### src/rtl/cpu_types_pkg.sv
// Shared CPU-wide types.
// Register-file index and related widths used across pipeline blocks.
package cpu_types_pkg;

  localparam int unsigned RegIdxWidth = 5;

  typedef logic [RegIdxWidth-1:0] regbits_t;

endpackage

### src/rtl/pipeline_ctrl_pkg.sv
// Types and helpers for the pipeline hazard controller.
// The state encoding is visible on the state output, so the values are fixed.
package pipeline_ctrl_pkg;

  localparam int unsigned CntWidth = 16;

  typedef enum logic [1:0] {
    StRun    = 2'b00,
    StDwait  = 2'b01,
    StHalted = 2'b10
  } pctrl_state_t;

  // Register 0 is hardwired, so a load targeting it never creates a hazard.
  function automatic logic load_use(logic dren, cpu_types_pkg::regbits_t wsel,
                                    cpu_types_pkg::regbits_t rs,
                                    cpu_types_pkg::regbits_t rt);
    return dren && (wsel != '0) && ((wsel == rs) || (wsel == rt));
  endfunction

endpackage

### src/rtl/pipeline_ctrl_sat_counter.sv
// Saturating up-counter with synchronous enable and asynchronous clear.
module sat_counter #(
  parameter int unsigned Width = 16
) (
  input  logic             CLK,
  input  logic             nRST,
  input  logic             i_en,
  output logic [Width-1:0] o_count
);

  logic [Width-1:0] r_count;

  always_ff @(posedge CLK or negedge nRST) begin
    if (!nRST) begin
      r_count <= '0;
    end else if (i_en && (r_count != '1)) begin
      r_count <= r_count + {{(Width-1){1'b0}}, 1'b1};
    end
  end

  assign o_count = r_count;

endmodule

### src/rtl/pipeline_ctrl.sv
// Hazard controller for a 5-stage pipeline: memory freeze, halt, branch flush, load-use and
// fetch-miss stalls. A latch being flushed always has its enable deasserted.
module pipeline_ctrl
  import pipeline_ctrl_pkg::*;
(
  input  logic        CLK,
  input  logic        nRST,
  input  logic        ihit,
  input  logic        dhit,
  input  logic        exmem_dREN,
  input  logic        exmem_dWEN,
  input  logic        exmem_halt,
  input  logic        br_taken,
  input  logic        idex_dREN,
  input  logic [4:0]  idex_wsel,
  input  logic [4:0]  ifid_rs,
  input  logic [4:0]  ifid_rt,
  output logic        pc_en,
  output logic        ifid_en,
  output logic        ifid_flush,
  output logic        idex_en,
  output logic        idex_flush,
  output logic        exmem_en,
  output logic        exmem_flush,
  output logic        memwb_en,
  output logic        memwb_flush,
  output logic        halt,
  output logic [1:0]  state,
  output logic [15:0] stall_cnt,
  output logic [15:0] flush_cnt
);

  pctrl_state_t r_state, w_next_state;
  logic w_dstall, w_loaduse, w_flush_evt, w_stall_evt;

  assign w_dstall  = (exmem_dREN | exmem_dWEN) & ~dhit;
  assign w_loaduse = load_use(idex_dREN, idex_wsel, ifid_rs, ifid_rt);

  always_ff @(posedge CLK or negedge nRST) begin
    if (!nRST) begin
      r_state <= StRun;
    end else begin
      r_state <= w_next_state;
    end
  end

  always_comb begin
    pc_en        = 1'b0;
    ifid_en      = 1'b0;
    ifid_flush   = 1'b0;
    idex_en      = 1'b0;
    idex_flush   = 1'b0;
    exmem_en     = 1'b0;
    exmem_flush  = 1'b0;
    memwb_en     = 1'b0;
    memwb_flush  = 1'b0;
    w_flush_evt  = 1'b0;
    w_next_state = r_state;
    if (nRST) begin
      unique case (r_state)
        StRun, StDwait: begin
          if (w_dstall) begin
            w_next_state = StDwait;
          end else begin
            w_next_state = StRun;
            if (exmem_halt) begin
              ifid_flush   = 1'b1;
              idex_flush   = 1'b1;
              exmem_flush  = 1'b1;
              memwb_en     = 1'b1;
              w_next_state = StHalted;
            end else if (br_taken) begin
              pc_en       = 1'b1;
              ifid_flush  = 1'b1;
              idex_flush  = 1'b1;
              exmem_flush = 1'b1;
              memwb_en    = 1'b1;
              w_flush_evt = 1'b1;
            end else if (w_loaduse) begin
              // Hold PC and IF/ID, inject a bubble into EX.
              idex_flush = 1'b1;
              exmem_en   = 1'b1;
              memwb_en   = 1'b1;
            end else if (!ihit) begin
              ifid_flush = 1'b1;
              idex_en    = 1'b1;
              exmem_en   = 1'b1;
              memwb_en   = 1'b1;
            end else begin
              pc_en    = 1'b1;
              ifid_en  = 1'b1;
              idex_en  = 1'b1;
              exmem_en = 1'b1;
              memwb_en = 1'b1;
            end
          end
        end
        StHalted: w_next_state = StHalted;
        default:  w_next_state = StRun;
      endcase
    end
  end

  assign halt        = (r_state == StHalted);
  assign state       = r_state;
  assign w_stall_evt = (r_state != StHalted) & ~pc_en;

  sat_counter #(
    .Width(CntWidth)
  ) u_stall_cnt (
    .CLK    (CLK),
    .nRST   (nRST),
    .i_en   (w_stall_evt),
    .o_count(stall_cnt)
  );

  sat_counter #(
    .Width(CntWidth)
  ) u_flush_cnt (
    .CLK    (CLK),
    .nRST   (nRST),
    .i_en   (w_flush_evt),
    .o_count(flush_cnt)
  );

endmodule

### config.mk
export PLATFORM = asap7
export DESIGN_NAME = pipeline_ctrl
export DESIGN_NICKNAME = d
export VERILOG_FILES = /design/src/rtl/cpu_types_pkg.sv /design/src/rtl/pipeline_ctrl_pkg.sv /design/src/rtl/pipeline_ctrl_sat_counter.sv /design/src/rtl/pipeline_ctrl.sv
export SDC_FILE = /design/constraint.sdc
export NUM_CORES = 1
export LEC_CHECK = 0
export BUFFER_PORTS_ARGS = -buffer_cell BUFx4_ASAP7_75t_R
export CAP_MARGIN = 15
export CORE_UTILIZATION = 53
export CORNER = TC
export DETAILED_ROUTE_END_ITERATION = 10
export PLACE_DENSITY = 0.81
export SYNTH_ARGS = -nofsm -noshare
export SYNTH_HDL_FRONTEND = slang
export SYNTH_HIERARCHICAL = 1
export SYNTH_MINIMUM_KEEP_SIZE = 0
export SYNTH_SLANG_ARGS = --single-unit
### constraint.sdc
# times in ps, capacitances in fF
create_clock -name CLK -period 770 [get_ports CLK]
set_clock_uncertainty 10 [all_clocks]
set_input_delay 154 -clock CLK [delete_from_list [all_inputs] [get_ports CLK]]
set_output_delay 154 -clock CLK [all_outputs]
set_load 2 [all_outputs]
## Word level (Yosys, flattened, before mapping)

Index checks and enable logic that the tools add are counted.

| cells by class | value |
|---|---|
| add/sub/neg operators | 2 |
| multiply operators | 0 |
| divide/modulo/power cells | 0 |
| $lt $le $gt $ge | 0 |
| equality and inequality tests | 7 |
| shift operators | 0 |
| mux-type cells | 51 |
| bitwise gates (word level) | 5 |
| reductions and logical operators | 8 |

Operators with widths:

| kind | count |
|---|---|
| two-way mux 1 bit | 48 |
| adder 16 x 1 -> 16 bit (second input constant) | 2 |
| inequality test 16 bit (second input constant) | 2 |
| == test 5 bit | 2 |
| nonzero test 5 bit | 1 |
| logical AND 1 bit | 4 |
| two-way mux 2 bit | 2 |
| case mux 2 bit (2 select lines) | 1 |
| AND 1 bit | 2 |
| == test 2 x 1 -> 1 bit (second input constant) | 1 |
| == test 2 bit (second input constant) | 1 |
| zero test 2 bit | 1 |
| inequality test 2 bit (second input constant) | 1 |
| NOT 1 bit | 2 |
| OR reduction 2 bit | 1 |
| logical OR 1 bit | 1 |
| OR 1 bit | 1 |

| storage, ports and cells | value |
|---|---|
| register bits after elaboration | 34 |
| bits in latches | 0 |
| RAM bits | 0 |
| bits in read-only memories | 0 |
| output and inout bits | 44 |
| logic and storage cells | 76 |
| memories | 0 |

## Longest topological paths before layout

Gate-level depths: netlist of the first run.

| logic depth | value |
|---|---|
| depth after elaboration | 12 |
| gate-level depth with buffers | 8 |

## Modules after synthesis

The synthesis of the first run kept the hierarchy.

By module, submodules not included:

| module | instances | cells an instance | area an instance (µm²) |
|---|---|---|---|
| sat_counter (u_stall_cnt) | 1 | 88 | 12.889 |
| sat_counter (u_flush_cnt) | 1 | 81 | 12.058 |
| pipeline_ctrl | 1 | 49 | 5.642 |

## Least setup slack after synthesis of the first run

Ideal clock, no wire load.

| timing | value |
|---|---|
| kind | input port to flip-flop |
| from | input port ifid_rt[2] |
| to | register u_stall_cnt.r_count[11], in the netlist u_stall_cnt/o_count[11] |
| library setup time | 26.8 ps |
| arrival time | 431.5 ps |
| path slack | 301.7 ps |
| cell stages on the path | 8 |
| buffers on the path | 0 |
| cells stage by stage | XOR2x2 OR5x1 AO221x2 AOI21x1 INVx1 OR5x1 OR3x1 XNOR2x1 |

| on the way | value |
|---|---|
| longest elaborated chain between the ends | 12 |

RTL lines:

| what | line | text |
|---|---|---|
| from (decl) | pipeline_ctrl.sv:17 | `input logic [4:0] ifid_rt,` |
| == test 5 bit | pipeline_ctrl_pkg.sv:17 | `return dren && (wsel != '0) && ((wsel == rs) \|\| (wsel == rt));` |
| logical OR 1 bit | pipeline_ctrl_pkg.sv:17 |  |
| logical AND 1 bit | pipeline_ctrl_pkg.sv:17 |  |
| two-way mux 1 bit | pipeline_ctrl.sv:79 | `end else if (w_loaduse) begin` |
| two-way mux 1 bit | pipeline_ctrl.sv:72 | `end else if (br_taken) begin` |
| two-way mux 1 bit | pipeline_ctrl.sv:66 | `if (exmem_halt) begin` |
| two-way mux 1 bit | pipeline_ctrl.sv:62 | `if (w_dstall) begin` |
| two-way mux 1 bit | pipeline_ctrl.sv:60 | `unique case (r_state)` |
| two-way mux 1 bit | pipeline_ctrl.sv:59 | `if (nRST) begin` |
| NOT 1 bit | pipeline_ctrl.sv:106 | `assign w_stall_evt = (r_state != StHalted) & ~pc_en;` |
| AND 1 bit | pipeline_ctrl.sv:106 |  |
| named net w_stall_evt | pipeline_ctrl.sv:34 | `logic w_dstall, w_loaduse, w_flush_evt, w_stall_evt;` |
| logical AND 1 bit | pipeline_ctrl_sat_counter.sv:16 | `end else if (i_en && (r_count != '1)) begin` |
| to (signal assigned) | pipeline_ctrl_sat_counter.sv:17 | `r_count <= r_count + {{(Width-1){1'b0}}, 1'b1};` |
| to (decl) | pipeline_ctrl_sat_counter.sv:11 | `logic [Width-1:0] r_count;` |

The timed path passes the listed nets, and every way through them passes these cells.
A chain may end at the register's enable or synchronous reset.

## Final worst setup path of the first run

| timing | value |
|---|---|
| from | input port nRST |
| to | output port pc_en |

| on the way | value |
|---|---|
| longest elaborated chain between the ends | 1 |

RTL lines:

| what | line | text |
|---|---|---|
| from (decl) | pipeline_ctrl.sv:7 | `input logic nRST,` |
| two-way mux 1 bit | pipeline_ctrl.sv:59 |  |
| to (decl) | pipeline_ctrl.sv:18 | `output logic pc_en,` |

No other way between the ends.

==> impl_metrics.yaml, run 1 <==
global_route:
  grt_use_total: 0.0817
  grt_overflow: 0
  grt_max_degree: 37
  grt_first_pass_wirelength_um: 949
  grt_pass1_vias: 2189
routing:
  drc: 0
  avgViaCountPerCell: 5.96
  via_count: 2222
  drt-m2-wl_um: 196
  drt-initial-drc-count: 39
  wl_m3_um: 265
  wl_m4_um: 77
  wl_per_cell_um: 1.51
  drtAntennaViolNets: 0
  drt_pass1_iterations: 3
  drt_wl_total_um: 565
cts:
  cts_hold_buf: 0
  path_clk_slew_ps: 29
  cts_tree: "done"
  cts_sinks: 34
  clk_path_buf_depth: 2
  htreeDepth: 2
  cts_buffers: 5
  clockRootBuffer: "BUFx2"
  postCtsResizedCells: 0
  clk_latency_ps: 51
  cts_setup_buffers: 0
layout:
  final_common_cell: "BUFx4"
  post-route-util: 0.734
  drive_above_1_share: 0.392
  nFillCells: 317
  diodes: 0
  final_cell_mix: "66 x BUFx4, 42 x INVx1, 34 x DFFASRHQNx1, 34 x TIEHIx1"
  area_growth_pct: 32.3
  num-nets-final: 343
pwr:
  switching_share: 0.368
  power_w: 0.000232
  p_int_w: 0.000147
  p_sw_w: 0.0000855
  combinationalPowerShare: 0.499
  p_clk_frac: 0.108
  powerDensity_mw_per_mm2: 5740
  seq_power_share: 0.393
  ir_worst_vdd_mv: 1.08
  p_leak_nw: 32.6
die:
  fp.dieArea_um2: 92.1
  rows: 27
  die_h_um: 9.60
  core_area_um2: 55.1
  ioPinCount: 68
  die_x_um: 9.60
  start_util: 0.555
sta:
  finalSetupViolCount: 0
  fmax_ghz: 1.87
  finalMaxSlewViolations: 0
  hold_viol: 0
  period_share: 0.694
  slew_headroom: 0.725
  min_period_ps: 535
  tightest_slew_ps: 88.0
  rsz0062_at_grt: "false"
  setup_tns_ps: 0
  setup_ws_ps: 235
place:
  dpl.hpwl_um: 468
  place_ws_ps: 231
  portBuffers: 66
  globalplace.congestion: 0.572
flow_run:
  max_cap_viol_count: 0
yosys:
  ys_seq_area_frac: 0.421
  ys_types: 31
  syn_area_um2: 30.6
  synth_area_leaders: "DFFASRHQNx1 42%, XNOR2x2 7.9%, INVx1 6.0%"
  yosysWarnings: 34
  syn_area_per_cell_um2: 0.140
  synth_top_area_share: 0.421
  yosys_register_bits: 34
  synth_cells: 218
  yosysTopAreaCell: "DFFASRHQNx1"
worst_setup_path:
  cp.required_ps: 606
  cp-end-kind: "output port"
  worst-path-max-fanout: 36
  crit_type: "in -> out"
  cp_data_arrival_time_ps: 371
  startpoint_type: "input port"
  cp_slowest_cell: "BUFx4"
  path_common_cell: "BUFx4"
  slowest_delay_ps: 47
  critical_path.cell_chain: "BUFx4 -> AND2x2 -> OA211x2 -> AO221x2 -> AND2x4 -> BUFx4"
hold_path:
  holdCritPathClass: "reg -> reg"
outcome:
  status: "complete, no violations"
[through the flow]
step | cell area (µm²) | hold WS [ps] | std cells
after floorplan | 31.9 | 46.4 | 249
after global placement | 40.0 | 48.7 | 366
after detailed placement | 40.0 | 49.3 | 366
after CTS | 40.5 | 47.9 | 373
after global routing | 40.5 | 49.1 | 373
final | 40.5 | 47.4 | 373
[worst paths after layout]
kind / startpoint / endpoint / slack (ps) / cells past startpoint
worst max-delay path: nRST / pc_en / 235 / 6
worst min-delay path: u_stall_cnt/o_count[15] / u_stall_cnt/o_count[15] / 47 / 1
worst max register to register: state[1] / u_stall_cnt/o_count[11] / 399 / 8
worst min register to register: u_stall_cnt/o_count[15] / u_stall_cnt/o_count[15] / 47 / 1
max in group asynchronous: nRST / u_stall_cnt/o_count[7] / 618 / 1
min in group asynchronous: nRST / state[0] / 102 / 1
[Yosys cell counts]
| cell type | count |
|---|---|
| AND2x2 | 9 |
| AND2x4 | 1 |
| AND3x1 | 3 |
| AND4x1 | 1 |
| AO21x1 | 9 |
| AO221x2 | 1 |
| AO22x1 | 1 |
| AOI211x1 | 1 |
| AOI21x1 | 5 |
| AOI22x1 | 2 |
| BUFx2 | 2 |
| BUFx6f | 1 |
| DFFASRHQNx1 | 34 |
| INVx1 | 42 |
| NAND2x1 | 4 |
| NOR2x1 | 12 |
| NOR3x1 | 2 |
| OA211x2 | 4 |
| OA21x2 | 7 |
| OAI21x1 | 3 |
| OR2x2 | 5 |
| OR3x1 | 15 |
| OR3x2 | 1 |
| OR4x1 | 13 |
| OR5x1 | 7 |
| TIEHIx1 | 3 |
| TIELOx1 | 1 |
| XNOR2x1 | 4 |
| XNOR2x2 | 15 |
| XOR2x1 | 1 |
| XOR2x2 | 9 |
[final cells by class]
cell class | instances | area, µm² | share of cell area
Multi-Input combinational cell | 135 | 15.4 | 0.380
Sequential cell | 34 | 12.9 | 0.318
Timing Repair Buffer | 66 | 6.74 | 0.166
Inverter | 42 | 1.84 | 0.0454
Tap cell | 54 | 1.57 | 0.0389
Tie cell | 35 | 1.53 | 0.0378
Clock buffer | 7 | 0.510 | 0.0126
[per-layer routing]
metal / share of wire / vias up / track usage
M4: 0.14 / 30 / 0.0520
M2: 0.35 / 1182 / 0.161
M3: 0.47 / 134 / 0.158
M7: 0 / - / 0
M5: 0.044 / 0 / 0.0329
M1: - / 876 / -
M6: 0 / 0 / 0
[sequential cells by signal, indices dropped and copies added, names as in the netlist]
name and cells:
u_stall_cnt/o_count 16, u_flush_cnt/o_count 16, state 2
[power groups by stage]
| stage | clock network [W] | logic, W | registers (W) |
|---|---|---|---|
| 2_1_floorplan | 0 | 0.0000774 | 0.0000888 |
| 3_3_place_gp | 0 | 0.000116 | 0.0000925 |
| 3_5_place_dp | 0 | 0.000116 | 0.0000929 |
| 4_1_cts | 0.0000256 | 0.000117 | 0.0000912 |
| 5_1_grt | 0.0000273 | 0.000121 | 0.0000928 |
| 6_report | 0.0000252 | 0.000116 | 0.0000912 |
[critical path, delay by kind of cell]
kind            cells  cell delay [ps]
compound gates      2               81
simple gates        2               59
buf+inv             2               74
[cell families (layout without fill, tap and decap cells)]
family                 after synthesis  in the layout  share of synthesized area
AO/OA/AOI/OAI                       33             33                      0.120
XOR/XNOR                            29             29                      0.154
buffers and inverters               45            115                     0.0696
flip-flops                          34             34                      0.421
other                                4             35                    0.00572
AND/OR/NAND/NOR                     73             73                      0.229
No activity file was read; power rests on OpenSTA's default activity.
==> run 2, diff against run 1 <==
--- a/config.mk
+++ b/config.mk
@@ -7,10 +7,10 @@
 export LEC_CHECK = 0
 export BUFFER_PORTS_ARGS = -buffer_cell BUFx4_ASAP7_75t_R
 export CAP_MARGIN = 15
-export CORE_UTILIZATION = 53
+export CORE_UTILIZATION = 48
 export CORNER = TC
 export DETAILED_ROUTE_END_ITERATION = 10
-export PLACE_DENSITY = 0.81
+export PLACE_DENSITY = 0.78
 export SYNTH_ARGS = -nofsm -noshare
 export SYNTH_HDL_FRONTEND = slang
 export SYNTH_HIERARCHICAL = 1
==> constraint.sdc (replaced) <==
# times in ps, capacitances in fF
create_clock -name CLK -period 450 [get_ports CLK]
set_clock_uncertainty 10 [all_clocks]
set_input_delay 90 -clock CLK [delete_from_list [all_inputs] [get_ports CLK]]
set_output_delay 90 -clock CLK [all_outputs]
set_load 2 [all_outputs]
==> run 2 against run 1 <==
  * Wire length is 6.4% higher
  * Via count up 4.4%
  * Combinational power grew 72%
  * Die area is 8.2% higher
  * Final area is 0.97% higher
  * Clock-buffer cell count is 2 lower
  * Sequential power grew 72%
  * Worst setup slack worse by 170 ps
  * Critical endpoint unchanged
==> impl_metrics.yaml, run 2 (synthesized netlist as in run 1, its figures left out) <==
place:
  globalplace.congestion: 0.563
  dpl.hpwl_um: 491
  portBuffers: 66
hold_path:
  holdCritPathClass: "reg -> reg"
  min_path_cells: 1
pwr:
  p_leak_nw: 33.0
  powerDensity_mw_per_mm2: 9930
  ir_worst_vdd_mv: 2.07
cts:
  cts_hold_buf: 0
  cts_buffers: 5
  postCtsResizedCells: 0
  clk_path_buf_depth: 2
  htreeDepth: 2
  clk_latency_ps: 54
  cts_sinks: 34
  cts_setup_buffers: 0
  clockRootBuffer: "BUFx2"
  path_clk_slew_ps: 37
  cts_tree: "done"
worst_setup_path:
  cp.required_ps: 350
  reg2regPathDepth: 9
  worst-path-max-fanout: 3
  crit_type: "in -> out"
  cp-end-kind: "output port"
  startpoint_type: "input port"
  cp_data_arrival_time_ps: 287
layout:
  post-route-util: 0.658
  final_common_cell: "BUFx4"
  drive_above_1_share: 0.398
  area_growth_pct: 33.6
  final_cell_mix: "66 x BUFx4, 42 x INVx1, 34 x DFFASRHQNx1, 34 x TIEHIx1"
  num-nets-final: 345
  diodes: 0
  nFillCells: 343
sta:
  tightest_slew_ps: 104
  setup_tns_ps: 0
  period_share: 0.859
  finalSetupViolCount: 0
  slew_headroom: 0.675
  rsz0062_at_grt: "false"
  min_period_ps: 387
  finalMaxSlewViolations: 0
  hold_viol: 0
  fmax_ghz: 2.59
die:
  fp.dieArea_um2: 99.6
  die_h_um: 9.98
  start_util: 0.492
  die_x_um: 9.98
  ioPinCount: 68
  rows: 29
  core_area_um2: 62.2
routing:
  drt_pass1_iterations: 3
  wl_per_cell_um: 1.58
  drt_wl_total_um: 601
  avgViaCountPerCell: 6.10
  drt-initial-drc-count: 14
  via_count: 2319
  drc: 0
  drtAntennaViolNets: 0
flow_run:
  max_cap_viol_count: 0
global_route:
  grt_overflow: 0
  grt_use_total: 0.0777
  grt_pass1_vias: 2181
  grt_max_degree: 36
  grt_first_pass_wirelength_um: 996
outcome:
  status: "complete, no violations"
## run 2: routing by layer
metal | vias up | routed length (µm) | GRT usage | share of wire
M7 | - | 0 | 0 | 0
M6 | 0 | 0 | 0 | 0
M5 | 0 | 26 | 0.0278 | 0.043
M4 | 30 | 81 | 0.0497 | 0.13
M3 | 151 | 291 | 0.152 | 0.48
M2 | 1256 | 202 | 0.152 | 0.34
M1 | 882 | - | - | -
## run 2: through the flow
step / area, µm² / std cells / hold slack [ps] / setup WS [ps] / power, W
after CTS: 40.9 / 380 / 46.9 / 62.6 / 0.000408
after detailed placement: 40.3 / 372 / 49.4 / 23.1 / 0.000361
after global placement: 40.3 / 372 / 48.7 / 27.1 / 0.000359
after floorplan: 31.9 / 249 / 46.4 / 45.7 / 0.000284
after global routing: 40.9 / 380 / 46.2 / 59.6 / 0.000422
final: 40.9 / 380 / 47.2 / 63.2 / 0.000406
## run 2: path summary, 6_finish.rpt
path / from / to / slack, ps
setup / recovery: idex_wsel[1] / pc_en / 63
hold / removal: u_flush_cnt/o_count[15] / u_flush_cnt/o_count[15] / 47
setup reg to reg: state[1] / u_stall_cnt/o_count[14] / 90
max in group asynchronous: nRST / u_flush_cnt/o_count[14] / 340
hold reg to reg: u_flush_cnt/o_count[15] / u_flush_cnt/o_count[15] / 47
min in group asynchronous: nRST / u_stall_cnt/o_count[7] / 58
## run 2: critical path, stage by stage
cell     delay (ps)
BUFx4            24
XOR2x2           26
OR5x1            55
AO221x2          43
AND2x4           22
BUFx4            26
## run 2: where the power goes
group | internal [W] | leakage (nW) | switching [W]
clock | 0.0000146 | 0.622 | 0.0000340
combinational | 0.000116 | 26.2 | 0.0000843
sequential | 0.000121 | 6.20 | 0.0000357
total | 0.000252 | 33.0 | 0.000154
## run 2: layout make-up
type,instances,area (µm²),share of cell area
Clock buffer,5,0.365,0.00892
Clock inverter,3,0.248,0.00606
Inverter,42,1.84,0.0450
Multi-Input combinational cell,135,15.4,0.377
Sequential cell,34,12.9,0.315
Tap cell,58,1.69,0.0414
Tie cell,35,1.53,0.0375
Timing Repair Buffer,68,6.91,0.169
==> run 3, diff against run 2 <==
--- a/config.mk
+++ b/config.mk
@@ -7,10 +7,10 @@
 export LEC_CHECK = 0
 export BUFFER_PORTS_ARGS = -buffer_cell BUFx4_ASAP7_75t_R
 export CAP_MARGIN = 15
-export CORE_UTILIZATION = 48
+export CORE_UTILIZATION = 53
 export CORNER = TC
 export DETAILED_ROUTE_END_ITERATION = 10
-export PLACE_DENSITY = 0.78
+export PLACE_DENSITY = 0.81
 export SYNTH_ARGS = -nofsm -noshare
 export SYNTH_HDL_FRONTEND = slang
 export SYNTH_HIERARCHICAL = 1
==> constraint.sdc (replaced) <==
# times in ps, capacitances in fF
create_clock -name CLK -period 404 [get_ports CLK]
set_clock_uncertainty 10 [all_clocks]
set_input_delay 80.8 -clock CLK [delete_from_list [all_inputs] [get_ports CLK]]
set_output_delay 80.8 -clock CLK [all_outputs]
set_load 2 [all_outputs]
==> run 3 against run 2 <==
  * Critical path type unchanged
  * Clock power rose by 40%
  * Worst setup slack lost 43 ps
  * Core utilization up 9.4 points
  * Sequential share of layout area shrank 0.40 points
  * Critical endpoint unchanged
  * Sequential power is 10% higher
  * Final area grew 1.3%
  * Flip-flop and latch count is the same
  * Die area shrank 7.6%
  * Largest power group unchanged
  * Global-route usage increased by 0.79 points
  * Register-to-register slack worse by 44 ps
==> impl_metrics.yaml, run 3 (synthesized netlist as in run 1, its figures left out) <==
outcome:
  status: "complete, no violations"
cts:
  htreeDepth: 2
  cts_tree: "done"
  cts_sinks: 34
  clk_path_buf_depth: 2
  postCtsResizedCells: 0
  clockRootBuffer: "BUFx2"
  cts_buffers: 5
  cts_setup_buffers: 0
  cts_hold_buf: 0
  clk_latency_ps: 52
  path_clk_slew_ps: 32
pwr:
  p_leak_nw: 34.2
  ir_worst_vdd_mv: 2.46
  powerDensity_mw_per_mm2: 11400
  power_w: 0.000471
worst_setup_path:
  startpoint_type: "input port"
  rrSetupSlack_ps: 47
  cp-end-kind: "output port"
  cp_data_arrival_time_ps: 293
  cp.required_ps: 313
  crit_type: "in -> out"
  worst-path-max-fanout: 3
sta:
  finalMaxSlewViolations: 0
  tightest_slew_ps: 106
  slew_headroom: 0.669
  finalSetupViolCount: 0
  hold_viol: 0
  min_period_ps: 384
  rsz0062_at_grt: "false"
  setup_ws_ps: 20.2
  fmax_ghz: 2.61
  period_share: 0.950
routing:
  drt-initial-drc-count: 10
  drc: 0
  via_count: 2305
  avgViaCountPerCell: 6.07
  drt_wl_total_um: 582
  drtAntennaViolNets: 0
  wl_per_cell_um: 1.53
  drt_pass1_iterations: 4
global_route:
  grt_max_degree: 36
  grt_overflow: 0
  grt_first_pass_wirelength_um: 994
  grt_use_total: 0.0856
  grt_pass1_vias: 2238
layout:
  final_cells: 380
  area.sequential_um2: 12.9
  nFillCells: 313
  num-nets-final: 349
  multi_input_area_um2: 15.4
  area_growth_pct: 35.3
  drive_above_1_share: 0.405
  post-route-util: 0.751
  diodes: 0
  final_cell_mix: "66 x BUFx4, 42 x INVx1, 34 x DFFASRHQNx1, 34 x TIEHIx1"
  final_common_cell: "BUFx4"
place:
  portBuffers: 66
  place_ws_ps: -10.1
  dpl.hpwl_um: 479
  dpl.cell_count: 372
  globalplace.congestion: 0.551
die:
  die_h_um: 9.60
  ioPinCount: 68
  rows: 27
  core_area_um2: 55.1
  start_util: 0.555
  die_x_um: 9.60
  fp.dieArea_um2: 92.1
hold_path:
  holdCritPathClass: "in -> reg"
flow_run:
  max_cap_viol_count: 0
-- run 3: cell types whose count changed in the layout (fill, tap and decap cells not counted), sizes merged --
cell	delta
INV	-2
BUF	+6
-- run 3: worst paths after layout --
path,depth (start not counted),startpoint,endpoint
max,7,idex_wsel[2],pc_en
min,2,exmem_halt,state[1]
max reg2reg,9,state[1],u_stall_cnt/o_count[14]
min reg2reg,1,u_flush_cnt/o_count[15],u_flush_cnt/o_count[15]
max in group asynchronous,2,nRST,u_stall_cnt/o_count[5]
min in group asynchronous,2,nRST,u_flush_cnt/o_count[1]
-- run 3: report_power, final --
group / total (W) / internal, W / switching (W) / leakage (nW)
clock network: 0.0000683 / 0.0000342 / 0.0000341 / 1.03
registers: 0.000173 / 0.000135 / 0.0000378 / 6.20
logic: 0.000229 / 0.000133 / 0.0000963 / 27.0
-- run 3: final cells by class --
class / count / area share
Multi-Input combinational cell: 135 / 0.372
Sequential cell: 34 / 0.311
Timing Repair Buffer: 72 / 0.177
Inverter: 42 / 0.0444
Tap cell: 54 / 0.0380
Tie cell: 35 / 0.0370
Clock buffer: 7 / 0.0187
Clock inverter: 1 / 0.00176
-- run 3: layer usage --
metal,GRT usage,part of all wire,routed length (µm),up-vias
M1,-,-,-,889
M2,0.166,0.32,185,1234
M3,0.168,0.49,285,151
M4,0.0575,0.15,86,31
M5,0.0305,0.043,25,0
M6,0,0,0,0
M7,0,0,0,-
-- run 3: worst max-delay path, stage by stage --
cell	delay [ps]
BUFx4	24
XOR2x2	26
OR5x1	55
AO221x2	42
BUFx3	20
AND2x4	18
BUFx4	26
-- run 3: per-stage QoR --
| step | setup TNS (ps) | hold WS (ps) | instance area (µm²) |
|---|---|---|---|
| 4_1_cts | 0 | 42.8 | 41.4 |
| 5_1_grt | 0 | 40.3 | 41.4 |
| 3_5_place_dp | -46.9 | 49.6 | 40.5 |
| 2_1_floorplan | 0 | 46.4 | 31.9 |
| 6_report | 0 | 44.7 | 41.4 |
| 3_3_place_gp | -22.8 | 48.5 | 40.5 |
